File: src/rtl/imem_loader.sv
// Instruction-memory loader: receives a length/payload/checksum byte frame and
// writes the payload into instruction memory while holding the CPU in reset.
module imem_loader #(
    parameter int                ADDR_W    = 8,
    parameter logic [ADDR_W-1:0] BASE_ADDR = '0
) (
    input  logic              clk,
    input  logic              rst,
    input  logic              start,
    input  logic              abort,
    input  logic              in_valid,
    input  logic [7:0]        in_data,
    output logic              in_ready,
    output logic              mem_we,
    output logic [ADDR_W-1:0] mem_addr,
    output logic [7:0]        mem_wdata,
    output logic              cpu_hold,
    output logic              busy,
    output logic              done,
    output logic              err
);

    typedef enum logic [2:0] {
        S_IDLE,
        S_LEN,
        S_DATA,
        S_CSUM,
        S_DONE,
        S_ERR
    } state_t;

    state_t     state;
    state_t     state_next;
    logic [8:0] len;
    logic [8:0] idx;
    logic [7:0] sum;
    logic       accept;
    logic       start_ok;
    logic       last_byte;

    assign accept    = in_valid && in_ready;
    assign start_ok  = start && (state == S_IDLE || state == S_DONE || state == S_ERR);
    assign last_byte = (idx == len - 9'd1);

    always_ff @(posedge clk or negedge rst) begin
        if (!rst) begin
            state <= S_IDLE;
        end else begin
            state <= state_next;
        end
    end

    // Abort outranks a byte offered in the same cycle.
    always_comb begin
        state_next = state;
        case (state)
            S_IDLE, S_DONE, S_ERR: begin
                if (start) state_next = S_LEN;
            end
            S_LEN: begin
                if (abort)       state_next = S_ERR;
                else if (accept) state_next = S_DATA;
            end
            S_DATA: begin
                if (abort)                   state_next = S_ERR;
                else if (accept && last_byte) state_next = S_CSUM;
            end
            S_CSUM: begin
                if (abort)       state_next = S_ERR;
                else if (accept) state_next = (in_data == sum) ? S_DONE : S_ERR;
            end
            default: state_next = S_IDLE;
        endcase
    end

    always_comb begin
        in_ready = (state == S_LEN) || (state == S_DATA) || (state == S_CSUM);
    end

    // Length 0 encodes a full 256-byte payload.
    always_ff @(posedge clk or negedge rst) begin
        if (!rst) begin
            mem_we    <= 1'b0;
            mem_addr  <= '0;
            mem_wdata <= 8'h00;
            cpu_hold  <= 1'b1;
            busy      <= 1'b0;
            done      <= 1'b0;
            err       <= 1'b0;
            len       <= 9'd0;
            idx       <= 9'd0;
            sum       <= 8'h00;
        end else begin
            mem_we <= 1'b0;
            if (start_ok) begin
                busy     <= 1'b1;
                cpu_hold <= 1'b1;
                done     <= 1'b0;
                err      <= 1'b0;
                idx      <= 9'd0;
                sum      <= 8'h00;
            end else if (in_ready && abort) begin
                busy     <= 1'b0;
                err      <= 1'b1;
                cpu_hold <= 1'b1;
            end else if (accept) begin
                case (state)
                    S_LEN: begin
                        len <= (in_data == 8'h00) ? 9'd256 : {1'b0, in_data};
                    end
                    S_DATA: begin
                        mem_we    <= 1'b1;
                        mem_addr  <= BASE_ADDR + ADDR_W'(idx);
                        mem_wdata <= in_data;
                        sum       <= sum + in_data;
                        idx       <= idx + 9'd1;
                    end
                    S_CSUM: begin
                        busy <= 1'b0;
                        if (in_data == sum) begin
                            done     <= 1'b1;
                            cpu_hold <= 1'b0;
                        end else begin
                            err <= 1'b1;
                        end
                    end
                    default: ;
                endcase
            end
        end
    end

endmodule

File: config.mk
export PLATFORM = asap7
export DESIGN_NAME = imem_loader
export DESIGN_NICKNAME = d
export VERILOG_FILES = /design/src/rtl/imem_loader.sv
export SDC_FILE = /design/constraint.sdc
export NUM_CORES = 1
export LEC_CHECK = 0
export BUFFER_PORTS_ARGS = -buffer_cell BUFx2_ASAP7_75t_R
export CORE_MARGIN = 1
export CORE_UTILIZATION = 35
export CORNER = TC
export CTS_CLUSTER_SIZE = 10
export DETAILED_ROUTE_END_ITERATION = 16
export GPL_ROUTABILITY_DRIVEN = 0
export SETUP_SLACK_MARGIN = 5.0
export SYNTH_ARGS = -nofsm -noshare
export SYNTH_HDL_FRONTEND = slang
export SYNTH_SLANG_ARGS = --single-unit
File: constraint.sdc
# times in ps, capacitances in fF
create_clock -name clk -period 520 [get_ports clk]
set_input_delay 104 -clock clk [delete_from_list [all_inputs] [get_ports clk]]
set_output_delay 104 -clock clk [all_outputs]
set_load 1 [all_outputs]
==> results.sh, run 1 <==
export IMPL_dr_total_vias=2870
export IMPL_nets=401
export IMPL_cp_arrival_ps=420
export IMPL_cts_sink_count=50
export IMPL_die_h_um=13.2
export IMPL_status="completed"
export IMPL_grt_max_degree=30
export IMPL_slew_violations=0
export IMPL_ys_top_cells_by_area="DFFASRHQNx1 (43%), NAND2x1 (7.0%), XOR2x2 (5.8%), OA21x2 (4.9%), INVx1 (4.1%)"
export IMPL_max_freq_ghz=2.63
export IMPL_cts_tree="built"
export IMPL_fp_dieW_um=13.2
export IMPL_leakage_nw=34.1
export IMPL_worst_hold_path_type="input pin to async pin"
export IMPL_place_area_um2=50.0
export IMPL_placed_cells=460
export IMPL_drt_pass1_iter_count=2
export IMPL_grt_pass1_vias=2622
export IMPL_fp_coreArea_um2=124
export IMPL_tns_ps=0
export IMPL_io_pins=35
export IMPL_ctsHoldBuffers=0
export IMPL_powerDensity_nw_per_um2=8200
export IMPL_start_util=0.355
export IMPL_post_route_cell_area_um2=50.7
export IMPL_area_delta_synth_final_pct=15.4
export IMPL_critPathRequiredTime_ps=560
export IMPL_drtIter0Drc=73
export IMPL_crit_path_start_kind="flip-flop"
export IMPL_drv_cap=0
export IMPL_crit_buf_inv=1
export IMPL_wl_m2_um=322
export IMPL_clockRootBuffer="BUFx4"
export IMPL_r2r_cells=11
export IMPL_syn_area_um2=43.9
export IMPL_dr_wl_m3_um=376
export IMPL_dp_hpwl_um=580
export IMPL_routed_wl_um=767
export IMPL_finClkSkew_ps=3.43
export IMPL_path_delay_family="compound AO/OA/AOI/OAI gates"
export IMPL_max_slew_margin_rel=0.460
export IMPL_path_cells="INVx1, NAND2x1, FAx1, FAx1, AND2x2, AO22x1, AO21x1, FAx1, XOR2x2, OA21x2, OAI22x1"
export IMPL_ctsResizeCount=0
export IMPL_cpPeakStageDelay_ps=71
export IMPL_ys_ff_latch=50
export IMPL_cts_made_buffers=5
export IMPL_period_minus_slack_ps=381
export IMPL_worstMarginPinSlew_ps=173
export IMPL_finalSetupViolCount=0
export IMPL_cts_max_path_buffers=2
export IMPL_clk_latency_ps=59
export IMPL_worstSetupStartpoint="sum[0]$_DFFE_PN0P_"
export IMPL_grt_use_total=0.0547
export IMPL_slowest_stage="DFFASRHQNx1"
export IMPL_ys_seq_area_frac=0.431
export IMPL_yosys_area_top_type_share=0.431
export IMPL_fin_cells=468
export IMPL_rows=41
export IMPL_port_buffer_count=34
export IMPL_htree_levels=2
export IMPL_die_area_um2=174
export IMPL_wl_m4_um=53
export IMPL_syn_inst=308
export IMPL_synth_area_per_cell_um2=0.143
export IMPL_cts_setup_buffers=0
export IMPL_crit_cells=11
export IMPL_cp_max_fo=3
export IMPL_layout_drive_gt1_share=0.319
export IMPL_globalRouteOverflowTotal=0
export IMPL_synth_cell_types=36
export IMPL_synth_top_cell_by_area="DFFASRHQNx1"
export IMPL_wire_per_inst_um=1.64
export IMPL_ys_flop_type="DFFASRHQNx1"
export IMPL_r2r_start="sum[0]$_DFFE_PN0P_"
export IMPL_critical_path_class="flip-flop to flip-flop"
export IMPL_via_per_inst=6.13
export IMPL_ir_drop_v=0.00356
export IMPL_timing_rr_end="sum[6]$_DFFE_PN0P_"
export IMPL_ant_nets=0
export IMPL_cpMostUsedCell="FAx1"
export IMPL_hold_viol_final=0
export IMPL_cts_clk_slew_worst_paths_ps=27
export IMPL_grt_pass1_wl_um=1250
export IMPL_finalCritPeriodShare=0.733
export IMPL_yosys_warnings=1
export IMPL_reg2reg_slack_ps=139
export IMPL_rsz0062_at_grt="false"
export IMPL_drc_errors=0
export IMPL_antenna_cells=0
export IMPL_cp_end_kind="flip-flop"
export IMPL_async_reset_ff_frac=1.00
==> through the flow <==
step	power (mW)	setup WS, ps	util	hold WS (ps)
finish	0.416	139	0.410	52.3
detailed placement	0.362	92.2	0.404	59.9
CTS	0.420	137	0.410	54.0
global route	0.434	123	0.410	52.9
floorplan	0.327	105	-	56.2
global placement	0.361	97.1	0.404	59.2
==> flip-flops by register name (all words and copies together), names as in the netlist <==
signal     cells
busy           1
idx            9
mem_addr       8
err            1
state          3
sum            8
done           1
len            9
mem_wdata      8
cpu_hold       1
mem_we         1
==> placed cells by master (no fill, tap or decap), types with 2 or more instances in the layout <==
| master | instances |
|---|---|
| DFFASRHQNx1 | 50 |
| TIEHIx1 | 50 |
| INVx1 | 41 |
| NAND2x1 | 35 |
| BUFx2 | 35 |
| OA21x2 | 21 |
| AO21x1 | 19 |
| AND3x1 | 16 |
| XOR2x2 | 16 |
| AND2x2 | 12 |
| OR3x1 | 10 |
| NOR2x1 | 9 |
| XNOR2x2 | 8 |
| OR2x2 | 7 |
| OAI21x1 | 7 |
| BUFx4 | 5 |
| AND5x1 | 4 |
| OA211x2 | 4 |
| AO211x2 | 3 |
| OR4x1 | 3 |
| AOI21x1 | 3 |
| AND4x1 | 3 |
| OR5x1 | 3 |
| FAx1 | 3 |
| BUFx3 | 3 |
| OAI22x1 | 2 |
| MAJx2 | 2 |
==> synthesized netlist by cell type (2+ instances only) <==
master,n
AO211x2,3
DFFASRHQNx1,50
OR2x2,7
XOR2x2,16
OAI21x1,7
AND5x1,4
AO21x1,19
NOR2x1,9
MAJx2,2
OAI22x1,2
OR4x1,3
OR3x1,10
OA211x2,4
AND3x1,16
AND4x1,3
OR5x1,3
OA21x2,21
BUFx2,15
AND2x2,12
XNOR2x2,8
AOI21x1,3
NAND2x1,35
INVx1,41
FAx1,3
==> logic make-up after synthesis <==
kind of cell	share of synthesized area
fa+ha+maj	0.0199
other cells	0.000995
compound gates	0.161
buf+inv	0.0703
simple gates	0.229
xor+xnor	0.0876
flops	0.431
==> routing by layer <==
metal | global-route usage | vias up | part of all wire
M3 | 0.109 | 103 | 0.49
M7 | 0 | - | 0
M4 | 0.0201 | 19 | 0.069
M5 | 0.0115 | 0 | 0.020
M6 | 0 | 0 | 0
M2 | 0.127 | 1639 | 0.42
M1 | - | 1109 | -
==> power breakdown <==
group | internal, mW | switching [mW] | leakage (nW)
registers | 0.138 | 0.0311 | 8.02
logic | 0.101 | 0.0875 | 25.2
clock network | 0.0212 | 0.0369 | 0.844
==> cell type report <==
| cell class | instances | area (µm²) |
|---|---|---|
| fillers | 617 | 73.0 |
| multi-input cells | 199 | 21.9 |
| flip-flops and latches | 50 | 19.0 |
| repair buffers | 37 | 2.74 |
| well taps | 82 | 2.39 |
| tie cells | 50 | 2.19 |
| inverters | 42 | 1.85 |
| clock buffers | 6 | 0.583 |
| clock inverters | 2 | 0.160 |
==> how the worst max path moves through the flow <==
stage	end	slack [ps]
4_1_cts	sum[6]$_DFFE_PN0P_	137
6_report	sum[6]$_DFFE_PN0P_	139
2_1_floorplan	sum[6]$_DFFE_PN0P_	105
5_1_grt	sum[6]$_DFFE_PN0P_	123
3_5_place_dp	sum[6]$_DFFE_PN0P_	92
3_3_place_gp	sum[6]$_DFFE_PN0P_	97
No activity file was read; power rests on OpenSTA's default activity.
==> run 2, diff against run 1 <==
==> constraint.sdc (replaced) <==
# times in ps, capacitances in fF
create_clock -name clk -period 360 [get_ports clk]
set_input_delay 72 -clock clk [delete_from_list [all_inputs] [get_ports clk]]
set_output_delay 72 -clock clk [all_outputs]
set_load 1 [all_outputs]
==> run 2 against run 1 <==
Net effect:
- the flow now finishes with violations (setup timing)
- largest cell class unchanged
- global-route usage hardly changed
- register-to-register slack worse by 140 ps
- core utilization is 1.2 points higher
- critical path type unchanged
- clock power rose by 46%
- non-clock buffer count increased by 16
- final area rose by 3.0%
- routed wire length fell by 0.52%
- cell count grew 3.4%
- largest power group unchanged
- die area unchanged
- count of clock-buffer cells in the layout unchanged
==> results.sh, run 2 (synthesis results as in run 1) <==
export IMPL_slowest_stage="DFFASRHQNx1"
export IMPL_cpPeakStageDelay_ps=69
export IMPL_cts_sink_count=50
export IMPL_drc_errors=0
export IMPL_timing_rr_end="sum[6]$_DFFE_PN0P_"
export IMPL_ant_nets=0
export IMPL_cp_arrival_ps=408
export IMPL_clockRootBuffer="BUFx4"
export IMPL_drv_cap=0
export IMPL_status="finished, violations left"
export IMPL_grt_pass1_wl_um=1260
export IMPL_power_switching_uw=228
export IMPL_fill_cells=632
export IMPL_finalCritPeriodShare=1.01
export IMPL_die_area_um2=174
export IMPL_cts_max_path_buffers=2
export IMPL_cp_max_fo=3
export IMPL_rsz0062_at_grt="true"
export IMPL_antenna_cells=0
export IMPL_final_cell_mix="DFFASRHQNx1 (50), TIEHIx1 (50), INVx1 (40)"
export IMPL_place_ws_ps=-23.4
export IMPL_critPathRequiredTime_ps=403
export IMPL_reg_largest_list="idx: 9 flops, len: 9 flops"
export IMPL_grt_pass1_vias=2641
export IMPL_dp_hpwl_um=573
export IMPL_htree_levels=2
export IMPL_place_area_um2=51.4
export IMPL_post_route_cell_area_um2=52.3
export IMPL_cts_clk_slew_worst_paths_ps=30
export IMPL_power_uw=614
export IMPL_nets=417
export IMPL_worst_slack_ps=-4.48
export IMPL_routed_wl_um=763
export IMPL_power_frac_seq=0.388
export IMPL_r2r_start="sum[0]$_DFFE_PN0P_"
export IMPL_max_slew_margin_rel=0.624
export IMPL_grt_use_total=0.0546
export IMPL_drt_pass1_iter_count=2
export IMPL_finClkSkew_ps=4.83
export IMPL_cts_made_buffers=5
export IMPL_reg2reg_slack_ps=-4
export IMPL_intPower_uw=386
export IMPL_crit_end="sum[6]$_DFFE_PN0P_"
export IMPL_layout_drive_gt1_share=0.353
export IMPL_period_minus_slack_ps=364
export IMPL_wl_m4_um=58
export IMPL_drtIter0Drc=63
export IMPL_dr_total_vias=2931
export IMPL_path_cells="INVx2, NAND2x2, FAx1, FAx1, OR2x2, AO22x2, AO21x1, FAx1, XOR2x2, OA21x2, OAI22x1"
export IMPL_globalRouteOverflowTotal=0
export IMPL_violations="setup timing"
export IMPL_ir_drop_v=0.00468
export IMPL_worst_hold_path_type="input pin to async pin"
export IMPL_worstSetupStartpoint="sum[0]$_DFFE_PN0P_"
export IMPL_finalSetupViolCount=1
export IMPL_dr_wl_m3_um=356
export IMPL_fp_dieW_um=13.2
export IMPL_critical_path_class="flip-flop to flip-flop"
export IMPL_powerDensity_nw_per_um2=11800
export IMPL_area_delta_synth_final_pct=18.9
export IMPL_port_buffer_count=34
export IMPL_utilization=0.422
export IMPL_fp_coreArea_um2=124
export IMPL_start_util=0.355
export IMPL_wl_m2_um=336
export IMPL_clk_latency_ps=60
export IMPL_wire_per_inst_um=1.58
export IMPL_cts_tree="built"
export IMPL_die_h_um=13.2
export IMPL_crit_path_start_kind="flip-flop"
export IMPL_worstMarginPinSlew_ps=120
export IMPL_hold_viol_final=0
export IMPL_r2r_cells=11
export IMPL_leakage_nw=37.2
export IMPL_io_pins=35
export IMPL_max_freq_ghz=2.74
export IMPL_cpMostUsedCell="FAx1"
export IMPL_swShare=0.372
export IMPL_comb_power_share=0.474
export IMPL_cp_end_kind="flip-flop"
export IMPL_grt_max_degree=27
export IMPL_via_per_inst=6.06
export IMPL_slew_violations=0
export IMPL_ctsResizeCount=0
export IMPL_rows=41
export IMPL_clkPwrFrac=0.138
==> run 2: cell count changes in the layout (fill, tap and decap cells not counted), sizes merged <==
cell,before,now
BUF,43,59
==> run 2: power groups by stage <==
| stage | sequential (mW) | clock [mW] | combinational (mW) |
|---|---|---|---|
| floorplan | 0.239 | 0 | 0.235 |
| global placement | 0.243 | 0 | 0.289 |
| detailed placement | 0.243 | 0 | 0.291 |
| CTS | 0.239 | 0.0874 | 0.292 |
| global route | 0.242 | 0.0907 | 0.307 |
| finish | 0.238 | 0.0849 | 0.291 |
==> run 2: what timing repair did <==
action,CTS,global route
setup buffers,1,1
pin swaps,7,2
hold buffers,0,0
endpoints found under the setup margin,1,2
==> run 2: how the worst min path moves through the flow <==
stage / endpoint / slack [ps]
2_1_floorplan: cpu_hold$_DFFE_PN1P_ / 45
3_3_place_gp: cpu_hold$_DFFE_PN1P_ / 59
3_5_place_dp: cpu_hold$_DFFE_PN1P_ / 59
4_1_cts: mem_addr[7]$_DFFE_PN0P_ / 27
5_1_grt: mem_addr[7]$_DFFE_PN0P_ / 27
6_report: mem_addr[7]$_DFFE_PN0P_ / 25
==> run 2: metrics by stage <==
| stage | hold WS (ps) | instances | TNS [ps] |
|---|---|---|---|
| 3_3_place_gp | 58.8 | 474 | -20.4 |
| 5_1_grt | 27.0 | 484 | -13.7 |
| 2_1_floorplan | 45.3 | 357 | -11.6 |
| 4_1_cts | 27.3 | 483 | -3.20 |
| 3_5_place_dp | 59.4 | 474 | -23.4 |
| 6_report | 24.8 | 484 | -4.48 |
==> run 2: final cells by class <==
cell class / instances / area [µm²] / share of cell area
Multi-Input combinational cell: 199 / 21.9 / 0.420
Sequential cell: 50 / 19.0 / 0.363
Timing Repair Buffer: 53 / 4.20 / 0.0803
Tap cell: 82 / 2.39 / 0.0457
Tie cell: 50 / 2.19 / 0.0418
Inverter: 42 / 1.87 / 0.0357
Clock buffer: 6 / 0.583 / 0.0112
Clock inverter: 2 / 0.160 / 0.00307
==> run 2: per-layer routing <==
metal  global-route usage  vias to the layer above  part of all wire
M4                 0.0192                       16             0.076
M6                      0                        0                 0
M2                  0.134                     1646              0.44
M7                      0                        -                 0
M3                  0.104                      128              0.47
M1                      -                     1141                 -
M5                 0.0105                        0             0.016
==> run 2: critical path: cells and delay by family, from the launching register on <==
family                   cells  cell delay, ps
AO/OA/AOI/OAI                4              92
flip-flops                   1              69
adder cells (fa/ha/maj)      3              88
AND/OR/NAND/NOR              2              45
XOR/XNOR                     1              35
buffers and inverters        1              17
==> run 3, diff against run 2 <==
--- a/config.mk
+++ b/config.mk
@@ -16,3 +16,4 @@
 export SYNTH_ARGS = -nofsm -noshare
 export SYNTH_HDL_FRONTEND = slang
 export SYNTH_SLANG_ARGS = --single-unit
+export TNS_END_PERCENT = 50
==> run 3 against run 2 <==
Net effect:
- the run still ends with setup timing unresolved
- critical path depth stayed put
- via count fell by 0.10%
- worst setup slack improved by 0.41 ps
- sequential share of layout area rose by 0.061 points
- first-iteration DRC count rose by 7.9%
- combinational power is essentially flat
- global-route usage stayed put
- register-to-register slack barely moved
- flip-flop and latch count unchanged
- total power about the same
- clock skew grew 0.090 ps
==> results.sh, run 3 (synthesis results as in run 1) <==
export IMPL_status="finished, violations left"
export IMPL_violations="setup timing"
export IMPL_htree_levels=2
export IMPL_drtIter0Drc=68
export IMPL_max_slew_margin_rel=0.624
export IMPL_nets=416
export IMPL_fp_coreArea_um2=124
export IMPL_die_h_um=13.2
export IMPL_grt_pass1_wl_um=1260
export IMPL_powerDensity_nw_per_um2=11800
export IMPL_cp_max_fo=3
export IMPL_antenna_cells=0
export IMPL_power_uw=614
export IMPL_worst_hold_path_type="input pin to async pin"
export IMPL_hold_viol_final=0
export IMPL_dr_total_vias=2928
export IMPL_slew_violations=0
export IMPL_layout_drive_gt1_share=0.352
export IMPL_wire_per_inst_um=1.58
export IMPL_drt_pass1_iter_count=2
export IMPL_grt_max_degree=27
export IMPL_crit_path_start_kind="flip-flop"
export IMPL_clockRootBuffer="BUFx4"
export IMPL_io_pins=35
export IMPL_finalCritPeriodShare=1.01
export IMPL_via_per_inst=6.06
export IMPL_grt_use_total=0.0546
export IMPL_fin_cells=483
export IMPL_area_delta_synth_final_pct=18.7
export IMPL_grt_pass1_vias=2641
export IMPL_worst_slack_ps=-4.07
export IMPL_critical_path_class="flip-flop to flip-flop"
export IMPL_utilization=0.422
export IMPL_clk_latency_ps=60
export IMPL_period_minus_slack_ps=364
export IMPL_cts_made_buffers=5
export IMPL_final_cell_mix="DFFASRHQNx1 (50), TIEHIx1 (50), INVx1 (40)"
export IMPL_reg_largest_list="idx: 9 flops, len: 9 flops"
export IMPL_ctsResizeCount=0
export IMPL_cp_arrival_ps=407
export IMPL_place_ws_ps=-23.4
export IMPL_rsz0062_at_grt="true"
export IMPL_globalRouteOverflowTotal=0
export IMPL_dp_hpwl_um=573
export IMPL_cts_clk_slew_worst_paths_ps=30
export IMPL_fp_dieW_um=13.2
export IMPL_ir_drop_v=0.00468
export IMPL_drv_cap=0
export IMPL_start_util=0.355
export IMPL_die_area_um2=174
export IMPL_ant_nets=0
export IMPL_cp_end_kind="flip-flop"
export IMPL_fin_hold_ws_ps=25.3
export IMPL_rows=41
export IMPL_cts_tree="built"
export IMPL_ctsHoldBuffers=0
export IMPL_cts_sink_count=50
export IMPL_critPathRequiredTime_ps=403
export IMPL_finalSetupViolCount=1
export IMPL_leakage_nw=37.0
export IMPL_cts_max_path_buffers=2
export IMPL_port_buffer_count=34
export IMPL_max_freq_ghz=2.75
export IMPL_drc_errors=0
export IMPL_routed_wl_um=762
export IMPL_worstMarginPinSlew_ps=120
export IMPL_placed_cells=474
export IMPL_finClkSkew_ps=4.92
[run 3: cell types whose count changed in the layout (fill, tap and decap cells not counted)]
| cell | previous run | this run |
|---|---|---|
| BUFx3 | 18 | 17 |
[run 3: worst paths after layout]
kind	startpoint	cells after the start	to	slack (ps)
setup / recovery	sum[0]$_DFFE_PN0P_	11	sum[6]$_DFFE_PN0P_	-4
hold reg to reg	cpu_hold$_DFFE_PN1P_	1	cpu_hold$_DFFE_PN1P_	58
max in group asynchronous	rst	2	idx[2]$_DFFE_PN0P_	240
setup reg to reg	sum[0]$_DFFE_PN0P_	11	sum[6]$_DFFE_PN0P_	-4
hold / removal	rst	1	mem_addr[7]$_DFFE_PN0P_	25
min in group clk	in_data[2]	3	sum[2]$_DFFE_PN0P_	41
[run 3: through the flow]
step,area (µm²),setup TNS [ps]
5_1_grt,52.2,-14.0
6_report,52.2,-4.07
3_5_place_dp,51.4,-23.4
3_3_place_gp,51.4,-20.4
2_1_floorplan,46.4,-11.6
4_1_cts,52.2,-3.20
[run 3: critical path, stage by stage (launching register included)]
cell         delay (ps)
DFFASRHQNx1          69
INVx2                17
NAND2x2              11
FAx1                 30
FAx1                 34
OR2x2                34
AO22x2               28
AO21x1               26
FAx1                 25
XOR2x2               35
OA21x2               26
OAI22x1              12
[run 3: what timing repair did]
action,in CTS,in global routing
setup endpoints to repair,1,2
pin swaps,7,3
setup buffers,1,0
cloned,0,0
[run 3: routing by layer]
metal | wire, µm | global-route usage
M6 | 0 | 0
M2 | 334 | 0.134
M7 | 0 | 0
M5 | 12 | 0.0105
M3 | 357 | 0.104
M4 | 58 | 0.0192
[run 3: final cells by class]
class                           instances  area (µm²)
Fill cell                             632        71.6
Tap cell                               82        2.39
Clock buffer                            6       0.583
Inverter                               42        1.87
Sequential cell                        50        19.0
Tie cell                               50        2.19
Clock inverter                          2       0.160
Multi-Input combinational cell        199        21.9
Timing Repair Buffer                   52        4.11
[run 3: power by group]
part	internal [mW]	total, mW	switching (mW)	leakage [nW]
combinational	0.155	0.290	0.135	28.1
clock	0.0306	0.0849	0.0543	0.844
sequential	0.200	0.239	0.0387	8.02
total	0.385	0.614	0.228	37.0
